===== config.mk =====
export PLATFORM = ihp-sg13g2
export DESIGN_NAME = restoring_divider
export DESIGN_NICKNAME = d
export VERILOG_FILES = /design/src/rtl/divider_pkg.sv /design/src/rtl/divider_step.sv /design/src/rtl/restoring_divider.sv
export SDC_FILE = /design/constraint.sdc
export NUM_CORES = 1
export LEC_CHECK = 0
export BUFFER_PORTS_ARGS = -buffer_cell sg13g2_buf_2
export CAP_MARGIN = 20
export CORE_MARGIN = 22
export CORE_UTILIZATION = 63
export CTS_CLUSTER_DIAMETER = 120
export DETAILED_ROUTE_END_ITERATION = 10
export MAX_ROUTING_LAYER = Metal4
export PLACE_DENSITY = 0.95
export SLEW_MARGIN = 20
export SYNTH_ARGS = -nofsm -noshare
export SYNTH_HDL_FRONTEND = slang
export SYNTH_SLANG_ARGS = --single-unit
export TNS_END_PERCENT = 10

===== constraint.sdc =====
create_clock -name clk -period 3.33 [get_ports clk]
set_input_delay 0.4995 -clock clk [delete_from_list [all_inputs] [get_ports clk]]
set_output_delay 0.4995 -clock clk [all_outputs]
set_load 0.01 [all_outputs]

===== src/rtl/divider_pkg.sv =====
// divider_pkg: state encoding and default width shared by
// the restoring divider and its step datapath.
package divider_pkg;
   localparam int DIV_W = 8;

   typedef enum logic [1:0] {
      IDLE,
      CALC,
      DONE
   } div_state_t;
endpackage


===== src/rtl/divider_step.sv =====
// divider_step: one restoring step -- shift in a dividend bit,
// trial-subtract the divisor, keep or restore.
module divider_step
   import divider_pkg::*;
#(
   parameter int N = DIV_W
) (
   input  logic [N:0]   rem,
   input  logic [N-1:0] divisor,
   input  logic         din,
   output logic [N:0]   rem_next,
   output logic         qbit
);
   logic [N+1:0] shifted;
   logic [N+1:0] diff;

   assign shifted  = {rem, din};
   // Top bit of the widened difference is the borrow/sign.
   assign diff     = shifted - {2'b00, divisor};
   assign qbit     = ~diff[N+1];
   assign rem_next = qbit ? diff[N:0] : shifted[N:0];
endmodule


===== src/rtl/restoring_divider.sv =====
// restoring_divider: 2N/N restoring divider, one bit per clock.
// Define DIVIDER_SIGNED_EN for two's-complement operands.
module restoring_divider
   import divider_pkg::*;
#(
   parameter int N = DIV_W
) (
   input  logic           clk,
   input  logic           rst_n,
   input  logic           en,
   input  logic [2*N-1:0] A,
   input  logic [N-1:0]   B,
   output logic [N-1:0]   Quotient,
   output logic [N-1:0]   Remainder,
   output logic           ready,
   output logic           div_zero,
   output logic           overflow
);
   localparam int CW = $clog2(N + 1);

   div_state_t    state;
   logic [N:0]    prem;
   logic [N-1:0]  bq;
   logic [N-1:0]  alo;
   logic [N-2:0]  qacc;
   logic [CW-1:0] cnt;

   logic [N:0]     prem_nx;
   logic           qbit;
   logic [2*N-1:0] a_mag;
   logic [N-1:0]   b_mag;
   logic [N-1:0]   q_fin;
   logic [N-1:0]   r_fin;
   logic [N-1:0]   q_res;
   logic [N-1:0]   r_res;
   logic           q_ovf;

   divider_step #(.N(N)) u_step (
      .rem      (prem),
      .divisor  (bq),
      .din      (alo[N-1]),
      .rem_next (prem_nx),
      .qbit     (qbit)
   );

   assign q_fin = {qacc, qbit};
   assign r_fin = prem_nx[N-1:0];

`ifdef DIVIDER_SIGNED_EN
   localparam logic [N-1:0] QMAX = {1'b0, {(N-1){1'b1}}};
   localparam logic [N-1:0] QMIN = {1'b1, {(N-1){1'b0}}};

   logic         neg_q;
   logic         neg_r;
   logic [N-1:0] a_orig;
   logic [N-1:0] q_out;
   logic [N-1:0] r_out;

   assign a_mag = A[2*N-1] ? -A : A;
   assign b_mag = B[N-1] ? -B : B;
   assign q_ovf = neg_q ? (q_fin > QMIN) : (q_fin > QMAX);
   assign q_out = neg_q ? -q_fin : q_fin;
   assign r_out = neg_r ? -r_fin : r_fin;
   assign q_res = q_ovf ? '1 : q_out;
   assign r_res = q_ovf ? a_orig : r_out;

   always_ff @(posedge clk) begin
      if (!rst_n) begin
         neg_q  <= 1'b0;
         neg_r  <= 1'b0;
         a_orig <= '0;
      end else if (state == IDLE && en) begin
         neg_q  <= A[2*N-1] ^ B[N-1];
         neg_r  <= A[2*N-1];
         a_orig <= A[N-1:0];
      end
   end
`else
   assign a_mag = A;
   assign b_mag = B;
   assign q_ovf = 1'b0;
   assign q_res = q_fin;
   assign r_res = r_fin;
`endif

   always_ff @(posedge clk) begin
      if (!rst_n) begin
         state     <= IDLE;
         Quotient  <= '0;
         Remainder <= '0;
         ready     <= 1'b0;
         div_zero  <= 1'b0;
         overflow  <= 1'b0;
         prem      <= '0;
         bq        <= '0;
         alo       <= '0;
         qacc      <= '0;
         cnt       <= '0;
      end else begin
         unique case (state)
            IDLE: begin
               if (en) begin
                  ready    <= 1'b0;
                  div_zero <= 1'b0;
                  overflow <= 1'b0;
                  cnt      <= '0;
                  qacc     <= '0;
                  bq       <= b_mag;
                  alo      <= a_mag[N-1:0];
                  prem     <= {1'b0, a_mag[2*N-1:N]};
                  if (B == '0) begin
                     state     <= DONE;
                     ready     <= 1'b1;
                     div_zero  <= 1'b1;
                     Quotient  <= '1;
                     Remainder <= A[N-1:0];
                  end else if (a_mag[2*N-1:N] >= b_mag) begin
                     state     <= DONE;
                     ready     <= 1'b1;
                     overflow  <= 1'b1;
                     Quotient  <= '1;
                     Remainder <= A[N-1:0];
                  end else begin
                     state <= CALC;
                  end
               end
            end
            CALC: begin
               prem <= prem_nx;
               alo  <= {alo[N-2:0], 1'b0};
               qacc <= q_fin[N-2:0];
               cnt  <= cnt + 1'b1;
               if (cnt == CW'(N - 1)) begin
                  state     <= DONE;
                  ready     <= 1'b1;
                  overflow  <= q_ovf;
                  Quotient  <= q_res;
                  Remainder <= r_res;
               end
            end
            DONE: begin
               if (!en) begin
                  state <= IDLE;
                  ready <= 1'b0;
               end
            end
            default: state <= IDLE;
         endcase
      end
   end
endmodule


# Yosys cells after proc, flatten, opt, wreduce, memory -nomap -nowiden
# Cells that the tools add are included.
# word_totals
ff_bits	57
inputBits	27
out_inout_bits	19
# classes
addsub	2
eq_ne	7
reduce_logical	10
bitwise_logic	1
n_lt_le_gt_ge	1
muxes	36
# ops
op	n
8-bit 2-to-1 mux	9
8-bit one-hot mux with 2 select lines	3
9-bit 2-to-1 mux	2
9-bit one-hot mux with 2 select lines	1
7-bit one-hot mux with 2 select lines	1
2-bit 2-to-1 mux	5
10-bit by 8-bit subtractor with 10-bit output	1
1-bit 2-to-1 mux	9
8-bit greater-or-equal comparator	1
8-bit zero test	1
4-bit one-hot mux with 2 select lines	1
4-bit AND reduction	2
7-bit 2-to-1 mux	1
2-bit inequality test, second input constant	3
2-bit one-hot mux with 3 select lines	1
3-bit AND reduction	2
4-bit by 1-bit adder with 4-bit output, second input constant	1
4-bit by 3-bit == test with 1-bit output, second input constant	1
4-bit 2-to-1 mux	1
2-bit AND reduction	2
3-bit inequality test, second input constant	1
1-bit one-hot mux with 3 select lines	1
3-bit nonzero test	1
2-bit by 1-bit == test with 1-bit output, second input constant	1
5 further kinds	5

# Depth between registers and ports, before layout
# Gate-level depths: netlist (run 1).
# logic_depth
depth_word	5
mapped_depth	11

# By module
# A second synthesis (run 1) with hierarchy kept.
# unflattened
cells_unflattened	388
area_unflattened_um2	5847.3
# by_module_without_submodules
module	area_each_um2	cells_per_inst	seq_area_each_um2	instances
restoring_divider	5059.9	310	2792.4	1
divider_step	787.4	78	0.0	1

# Least setup slack after synthesis (run 1)
# OpenSTA, ideal clock, no wires.
# synth_path
path_type	input to register
startpoint	in B[0]
endpoint	reg Quotient[0]
arrival_time_ns	1.598
setup_time_ns	0.129
setup_slack_ns	1.603
stages	9
required_ns	3.201
cell_sequence	nor2b_1 a221oi_1 a221oi_1 nand3b_1 a21o_1 a21oi_1 buf_1 nor2_1 nor3_1
# synth_between
elab_chain_cells	4
# synth_lines
item	line_no	rtl
start: declaration	restoring_divider.sv:12	input logic [N-1:0] B,
parallel branches: the longest is 4 deep, another holds 8-bit greater-or-equal comparator	n/a	
end signal: assignment	restoring_divider.sv:137	Quotient <= q_res;
end: declaration	restoring_divider.sv:13	output logic [N-1:0] Quotient,
# Several ways; the timed one is not identified. The select of a mux whose other input is x is not followed.
# A chain may end at the register's enable or synchronous reset.

# Final worst setup path (run 1)
# layout_path
startpoint	reg prem[0]
endpoint	reg Remainder[4]
# layout_between
elab_chain_cells	4
# layout_lines
item	line_no	rtl
start: declaration	restoring_divider.sv:22	logic [N:0] prem;
start signal: assignment	restoring_divider.sv:110	prem <= {1'b0, a_mag[2*N-1:N]};
start signal: assignment	restoring_divider.sv:129	prem <= prem_nx;
10-bit by 8-bit subtractor with 10-bit output	divider_step.sv:19	assign diff = shifted - {2'b00, divisor};
9-bit 2-to-1 mux	divider_step.sv:21	assign rem_next = qbit ? diff[N:0] : shifted[N:0];
8-bit 2-to-1 mux	restoring_divider.sv:133	if (cnt == CW'(N - 1)) begin
8-bit one-hot mux with 2 select lines	restoring_divider.sv:100	unique case (state)
end signal: assignment	restoring_divider.sv:116	Remainder <= A[N-1:0];
end signal: assignment	restoring_divider.sv:122	Remainder <= A[N-1:0];
end signal: assignment	restoring_divider.sv:138	Remainder <= r_res;
end: declaration	restoring_divider.sv:14	output logic [N-1:0] Remainder,
# No other way between the ends. The select of a mux whose other input is x is not followed.

==> results.yml, run 1 <==
finish:
  final_cell_area_mm2: 0.00740
  final_cells: 548
  final_util: 0.800
  drive_above_1_share: 0.133
  syn2layout_area_growth_pct: 21.3
  antenna_cells: 0
  n_fill_cell: 374
  final_nets: 570
worst_setup_path:
  worstSetupStartpointType: "flip-flop"
  worst_ep_required_time_ns: 3.50
  arrival_ns: 2.37
  cp-end-kind: "flip-flop"
  max_stage_delay_ns: 0.44
  critPathMaxFanout: 8
  crit_chain: "nor2b_1 > a21oi_2 > a221oi_1 > or2_2 > a221oi_1 > buf_1 > and3_2 > nor3_1 > xnor2_1 > a221oi_1"
  crit_top_cell: "a221oi_1"
  cp_slowest_cell: "a221oi_1"
  setup.worst_path.class: "reg2reg"
clock_tree:
  cts_made_buffers: 17
  clk_pin_slew_ns: 0.03
  hold_buffers: 0
  cts_buffer_depth: 2
  clk_latency_ns: 0.33
  clock-sinks: 57
  cts_htree_levels: 4
  cts-resized-gates: 0
  root_buffer: "buf_4"
  cts_setup_buffers: 0
  cts_tree: "done"
status:
  status: "finished, violations left"
  violations: "max-fanout violations"
synth:
  synth-seq-area-share: 0.458
  yosysUniqueCellTypes: 37
  netlist_area_mm2: 0.00610
  ys_seq_elements: 57
  ys_warn_count: 1
  netlist.area_leader.share: 0.458
  syn_avg_cell_area_um2: 14.8
  syn_inst: 413
  yosysTopAreaCell: "dfrbpq_1"
  netlist_top_cells_area: "dfrbpq_1 (46%), a21oi_1 (7.9%), o21ai_1 (5.8%)"
flow_run:
  drv_cap: 0
sta:
  min_period_ns: 2.19
  slew_headroom: 0.804
  worst_slew_pin_slew_ns: 0.492
  rsz0062_at_grt: "no"
  slew_violations: 0
  setup_tns_ns: 0
  fin_crit_sh: 0.659
  setup_viol: 0
  finalHoldViolCount: 0
  fmax_mhz: 456
  clock-skew-final_ns: 0.00771
  drv_fanout: 1
worst_hold_path:
  hp-class: "reg2reg"
grt:
  grt_max_degree: 17
  track_usage: 0.143
  grt_pass1_vias: 3380
  grt_pass1_wl_um: 22700
  grt-ovfl-total: 0
  antenna_found_initial: 0
floorplanning:
  core_area_mm2: 0.00925
  num_io_pins: 46
  start_util: 0.660
  die-area_mm2: 0.0203
  dieHeight_um: 142
  die_w_um: 142
  rows: 25
  tap_cells: 0
power_and_ir_drop:
  p_leak_uw: 0.161
  power_density_mw_per_mm2: 267
  peakVddDrop_mv: 3.45
drt:
  post-route-drc-count: 0
  wl_per_cell_um: 27.1
  drt-vias-per-instance: 6.57
  drtPass1Iterations: 4
  drtAntennaViolNets: 0
  routed_wl_um: 14900
  wl_metal2_um: 7620
  drtIter0Drc: 465
  wl_metal3_um: 5390
  route.vias.total: 3602
  wl_metal4_um: 1860
place:
  portBuffers: 45
  gp_congestion: 0.621
  dp_hpwl_um: 10200
  dp.cells: 524
  place_area_mm2: 0.00697
-- kinds of logic (layout without fill, tap and decap cells) --
kind of cell	after synthesis	count (layout)	share of synthesized area
other cells	1	57	0.00119
flops	57	57	0.458
simple gates	167	167	0.240
compound gates	126	126	0.207
mux	6	6	0.0178
xor+xnor	11	11	0.0262
buf+inv	45	124	0.0505
-- sequential cells by signal, indices dropped and copies added, names as in the netlist --
register and cells:
div_zero 1, alo 8, ready 1, Remainder 8, prem 9, Quotient 8
overflow 1, qacc 7, cnt 4, state 2, bq 8
-- layer usage --
| metal | vias to the layer above | share of wire | GRT usage |
|---|---|---|---|
| Metal2 | 1610 | 0.51 | 0.281 |
| Metal1 | 1703 | - | - |
| Metal3 | 289 | 0.36 | 0.132 |
| Metal5 | - | 0 | - |
| Metal4 | 0 | 0.13 | 0.0202 |
-- Yosys cell counts (all sizes together) --
cell / instances
nor2: 34
a21oi: 55
or2: 4
nand4: 8
and3: 2
a22oi: 16
o21ai: 39
or3: 4
nor3: 11
dfrbpq: 57
inv: 21
and4: 1
a221oi: 11
mux2: 6
nand2: 45
nor4: 7
nand2b: 14
or4: 1
buf: 24
tiehi: 1
xnor2: 9
nor2b: 13
a21o: 5
xor2: 2
nand3b: 4
and2: 8
nand3: 11
-- where the power goes --
group / internal (uW) / total, uW / switching [uW]
sequential: 1010 / 1040 / 34.6
combinational: 135 / 356 / 221
clock: 368 / 582 / 215
-- layout make-up --
class | instances | area (um^2) | area share
Clock buffer | 17 | 392 | 0.0529
Timing Repair Buffer | 79 | 655 | 0.0885
Inverter | 21 | 118 | 0.0159
Multi-Input combinational cell | 310 | 3000 | 0.405
Tie cell | 57 | 414 | 0.0559
Sequential cell | 57 | 2790 | 0.377
Clock inverter | 7 | 38.1 | 0.00515
-- critical path: cells and delay by family, from the launching register on --
kind                      cells  cell delay [ns]
DFF                           1             0.22
xor gates and xnor gates      1             0.13
and+or+nand+nor               4             0.70
AOI/OAI and AO/OA             4             0.82
buffers and inverters         1             0.18
-- final timing paths --
| check | startpoint | endpoint | slack [ns] | cells past startpoint |
|---|---|---|---|---|
| min reg2reg | Remainder[5] | Remainder[5] | 0.29 | 2 |
| min | Remainder[5] | Remainder[5] | 0.29 | 2 |
| max | prem[0] | Remainder[4] | 1.14 | 10 |
| max reg2reg | prem[0] | Remainder[4] | 1.14 | 10 |
-- per-stage QoR --
step / worst slack [ns] / power (uW) / hold slack (ns)
floorplan: 1.60 / 1280 / 0.281
global placement: 1.31 / 1360 / 0.277
detailed placement: 1.22 / 1380 / 0.284
CTS: 1.21 / 1970 / 0.293
global route: 1.07 / 2040 / 0.300
finish: 1.14 / 1980 / 0.291
-- layout by cell type, fill, tap and decap left out, types with 2 or more instances in the layout --
cell      count
nor3_1       11
nand3_1      11
nand2_1      45
o21ai_1      39
nand2b_1     12
tiehi        57
or3_1         3
xnor2_1       9
a221oi_1     11
buf_8        16
nor4_1        7
a21oi_2       2
nand2b_2      2
buf_2        45
inv_2         2
nor2b_1      13
nor2_1       33
inv_1        26
buf_1        34
dfrbpq_1     57
or2_1         3
a22oi_1      16
mux2_1        6
a21oi_1      53
nand4_1       8
xor2_1        2
and2_1        8
a21o_1        4
nand3b_1      4
Note: power is estimated with default switching activity, not from simulation.
==> run 2: changes to the inputs <==
CORE_UTILIZATION = 58   (was 63)
PLACE_DENSITY = 0.88   (was 0.95)
clock period = 2.2 ns   (was 3.33 ns; I/O delays follow)
==> run 2 against run 1 <==
The flow still finishes with violations (max-fanout violations). Wire length down 9.6%. Critical path depth up 1. Design area up 0.54%. Cell count up 0.91%. Clock skew down 0.00080 ns. Total power up 51%. Clock power up 51%. Register-to-register slack worse by 0.91 ns. Global-route usage down 2.1 points. Largest cell class unchanged.
==> results.yml, run 2 (same netlist as run 1, synthesis figures left out) <==
status:
  status: "finished, violations left"
  violations: "max-fanout violations"
finish:
  n_fill_cell: 489
  top_register: "prem"
  multi_input_area_mm2: 0.00300
  largest_reg_flops: 9
  mostFrequentLayoutCells: "dfrbpq_1 (57), tiehi (57), a21oi_1 (53)"
  seq_area_mm2: 0.00279
  final_nets: 575
  final_util: 0.741
  syn2layout_area_growth_pct: 22.0
  antenna_cells: 0
  drive_above_1_share: 0.136
drt:
  drt-vias-per-instance: 6.22
  routed_wl_um: 13500
  route.vias.total: 3437
  drtPass1Iterations: 5
  drtIter0Drc: 285
  drtAntennaViolNets: 0
  wl_per_cell_um: 24.3
  post-route-drc-count: 0
sta:
  rsz0062_at_grt: "no"
  slew_violations: 0
  min_period_ns: 1.97
  fmax_mhz: 507
  setup_tns_ns: 0
  clock-skew-final_ns: 0.00690
  fin_crit_sh: 0.896
  worst_slew_pin_slew_ns: 0.419
  drv_fanout: 1
  slew_headroom: 0.833
  setup_viol: 0
  setup_ws_ns: 0.228
  finalHoldViolCount: 0
worst_setup_path:
  crit_chain: "nor2b_1 > a21oi_2 > a221oi_1 > or2_2 > a221oi_1 > buf_2 > buf_1 > a21o_2 > nand3_1 > mux2_1 > a221oi_1"
  worst_ep_required_time_ns: 2.38
  ff2ff_path_depth: 11
  critPathMaxFanout: 7
  cp-end-kind: "flip-flop"
  arrival_ns: 2.15
  max_stage_delay_ns: 0.38
  r2r_start: "prem[0]"
  cp_slowest_cell: "a221oi_1"
  ff2ff_setup_slack_ns: 0.23
  crit_top_cell: "a221oi_1"
  setup.worst_path.class: "reg2reg"
  worstSetupStartpointType: "flip-flop"
  r2r_end: "prem[2]"
power_and_ir_drop:
  pwr-share-seq: 0.526
  internal-power_uw: 2290
  p_leak_uw: 0.199
  power_density_mw_per_mm2: 401
  pwr-share-comb: 0.179
  p_sw_uw: 693
  peakVddDrop_mv: 3.49
  power_frac_clock: 0.295
  switching_share: 0.232
clock_tree:
  cts_tree: "done"
  clk_latency_ns: 0.33
  root_buffer: "buf_4"
  clock-sinks: 57
  cts_htree_levels: 4
  cts_buffer_depth: 2
  clk_pin_slew_ns: 0.03
  cts_made_buffers: 17
grt:
  track_usage: 0.122
  grt_max_degree: 17
  grt_pass1_wl_um: 21100
  antenna_found_initial: 0
  grt_pass1_vias: 3320
  grt-ovfl-total: 0
place:
  portBuffers: 45
  gp_congestion: 0.610
  pre_cts_ws_ns: 0.175
  dp_hpwl_um: 10400
flow_run:
  drv_cap: 0
worst_hold_path:
  hp-class: "in2reg"
  min_from: "A[3]"
  worstHoldEndpoint: "alo[3]"
  hold_depth: 3
floorplanning:
  rows: 26
  tap_cells: 0
  core_area_mm2: 0.0100
  dieHeight_um: 147
  die-area_mm2: 0.0215
  start_util: 0.607
  num_io_pins: 46
  die_w_um: 147
==> run 2: timing repair <==
item / in CTS / in global routing
hold buffers: 0 / 0
endpoints found under the hold margin: 0 / 0
resized for setup: 0 / 0
setup endpoints to repair: 0 / 4
setup buffers: 0 / 3
==> run 2: final cells by class <==
class | instances | area share
repair buffers | 84 | 0.0933
clock buffers | 17 | 0.0526
tie cells | 57 | 0.0556
clock inverters | 7 | 0.00512
flip-flops and latches | 57 | 0.375
inverters | 21 | 0.0158
multi-input cells | 310 | 0.402
==> run 2: through the flow <==
step,area (um^2),instances,power (uW),hold WS (ns)
2_1_floorplan,6510,469,1930,0.281
3_3_place_gp,6990,526,2070,0.277
3_5_place_dp,6990,526,2090,0.282
4_1_cts,7420,550,2980,0.169
5_1_grt,7440,553,3100,0.169
6_report,7440,553,2990,0.190
==> run 2: how the worst max path moves through the flow <==
| stage | startpoint | to | slack [ns] | cells after the start |
|---|---|---|---|---|
| 2_1_floorplan | alo[7] | prem[2] | 0.54 | 11 |
| 3_3_place_gp | alo[7] | prem[2] | 0.31 | 9 |
| 3_5_place_dp | alo[7] | prem[2] | 0.18 | 9 |
| 4_1_cts | alo[7] | prem[2] | 0.16 | 9 |
| 5_1_grt | bq[1] | prem[2] | 0.12 | 11 |
| 6_report | prem[0] | prem[2] | 0.23 | 11 |
==> run 2: power by group through the flow <==
stage,logic [uW],clock network (uW),registers (uW)
2_1_floorplan,361,0,1570
4_1_cts,516,894,1570
5_1_grt,589,932,1580
3_5_place_dp,511,0,1580
6_report,535,880,1570
3_3_place_gp,491,0,1580
==> run 2: layer usage <==
metal | part of all wire | global-route usage | wire, um | vias to the layer above
Metal5 | 0 | - | 0 | -
Metal2 | 0.56 | 0.249 | 7470 | 1551
Metal4 | 0.082 | 0.00647 | 1100 | 0
Metal3 | 0.36 | 0.113 | 4880 | 170
Metal1 | - | - | - | 1716
==> run 2: critical path: cells and delay by family, from the launching register on <==
| kind | cells | cell delay, ns |
|---|---|---|
| AO/OA/AOI/OAI | 5 | 0.83 |
| flip-flops | 1 | 0.20 |
| multiplexers | 1 | 0.19 |
| AND/OR/NAND/NOR | 3 | 0.40 |
| buffers and inverters | 2 | 0.21 |
==> run 3: changes to the inputs <==
REMOVE_ABC_BUFFERS = 1   (was default)
==> run 3 against run 2 <==
The run still ends with max-fanout violations unresolved. Combinational power decreased by 2%. Fmax decreased by 1.3%. Core utilization decreased by 0.16 points. Largest power group unchanged. Critical endpoint unchanged. Die area unchanged.
==> results.yml, run 3 (same netlist as run 1, synthesis figures left out) <==
sta:
  drv_fanout: 1
  rsz0062_at_grt: "no"
  fmax_mhz: 501
  setup_viol: 0
  clock-skew-final_ns: 0.00465
  setup_tns_ns: 0
  worst_slew_pin_slew_ns: 0.411
  finalHoldViolCount: 0
  slew_violations: 0
  min_period_ns: 2.00
  slew_headroom: 0.836
  fin_crit_sh: 0.908
clock_tree:
  clk_latency_ns: 0.33
  cts_setup_buffers: 0
  cts_buffer_depth: 2
  cts_made_buffers: 17
  clk_pin_slew_ns: 0.03
  clock-sinks: 57
  cts-resized-gates: 0
  cts_tree: "done"
  hold_buffers: 0
  cts_htree_levels: 4
  root_buffer: "buf_4"
worst_setup_path:
  ff2ff_path_depth: 10
  arrival_ns: 2.18
  setup.worst_path.class: "reg2reg"
  crit_top_cell: "a221oi_1"
  worstSetupStartpointType: "flip-flop"
  critPathMaxFanout: 8
  crit_chain: "nand2b_2 > a21oi_2 > a221oi_1 > or4_1 > a221oi_1 > buf_1 > nand3_1 > nand3_1 > mux2_1 > a221oi_1"
  max_stage_delay_ns: 0.24
  cp-end-kind: "flip-flop"
  worst_ep_required_time_ns: 2.38
  cp_slowest_cell: "dfrbpq_1"
status:
  violations: "max-fanout violations"
  status: "finished, violations left"
grt:
  grt_pass1_wl_um: 21100
  track_usage: 0.118
  antenna_found_initial: 0
  grt_pass1_vias: 3381
  grt-ovfl-total: 0
  grt_max_degree: 17
finish:
  drive_above_1_share: 0.134
  n_fill_cell: 467
  antenna_cells: 0
  multi_input_area_mm2: 0.00300
  final_cell_area_mm2: 0.00743
  syn2layout_area_growth_pct: 21.7
  final_nets: 573
  mostFrequentLayoutCells: "dfrbpq_1 (57), tiehi (57), a21oi_1 (53)"
  top_register: "prem"
  seq_area_mm2: 0.00279
  largest_reg_flops: 9
drt:
  post-route-drc-count: 0
  wl_per_cell_um: 23.5
  routed_wl_um: 13000
  drtAntennaViolNets: 0
  drtIter0Drc: 243
  route.vias.total: 3365
  drtPass1Iterations: 4
  drt-vias-per-instance: 6.11
power_and_ir_drop:
  power_density_mw_per_mm2: 398
  peakVddDrop_mv: 5.73
  p_leak_uw: 0.203
worst_hold_path:
  hp-class: "in2reg"
  hold_depth: 3
flow_run:
  drv_cap: 0
place:
  place_area_mm2: 0.00700
  gp_congestion: 0.609
  dp_hpwl_um: 10100
  portBuffers: 45
floorplanning:
  start_util: 0.607
  num_io_pins: 46
  dieHeight_um: 147
  core_area_mm2: 0.0100
  tap_cells: 0
  die_w_um: 147
  die-area_mm2: 0.0215
  rows: 26
[run 3: power breakdown]
group | switching [uW] | total, uW | internal (uW)
clock network | 311 | 867 | 556
registers | 48.3 | 1570 | 1520
logic | 315 | 523 | 208
[run 3: per-stage QoR]
stage | setup WS [ns] | utilization | hold WS, ns | cells | total power, uW
6_report | 0.203 | 0.739 | 0.188 | 551 | 2960
5_1_grt | 0.0357 | 0.739 | 0.171 | 551 | 3080
4_1_cts | 0.210 | 0.739 | 0.178 | 551 | 2960
3_5_place_dp | 0.283 | 0.696 | 0.282 | 527 | 2090
3_3_place_gp | 0.312 | 0.696 | 0.281 | 527 | 2070
2_1_floorplan | 0.339 | - | 0.281 | 445 | 1910
[run 3: cell type report]
class                           count  share of cell area
Sequential cell                    57               0.376
Tie cell                           57              0.0557
Inverter                           21              0.0159
Multi-Input combinational cell    310               0.403
Clock buffer                       17              0.0528
Clock inverter                      7             0.00513
Timing Repair Buffer               82              0.0914
[run 3: worst max-delay path: cells and delay by family, from the launching register on]
| kind | cells | cell delay [ns] |
|---|---|---|
| flops | 1 | 0.24 |
| buf+inv | 1 | 0.19 |
| simple gates | 4 | 0.64 |
| compound gates | 4 | 0.58 |
| mux | 1 | 0.19 |
[run 3: layer usage]
layer	vias up	GRT usage	share of wire	routed length, um
Metal4	0	0.00151	0.054	700
Metal5	-	-	0	0
Metal3	134	0.117	0.39	5050
Metal1	1710	-	-	-
Metal2	1521	0.237	0.56	7230
[run 3: final timing paths]
path                 from            to  slack [ns]
max reg2reg         bq[1]       prem[2]        0.20
max                 bq[1]       prem[2]        0.20
min reg2reg  Remainder[6]  Remainder[6]        0.29
min                  B[0]         bq[0]        0.19
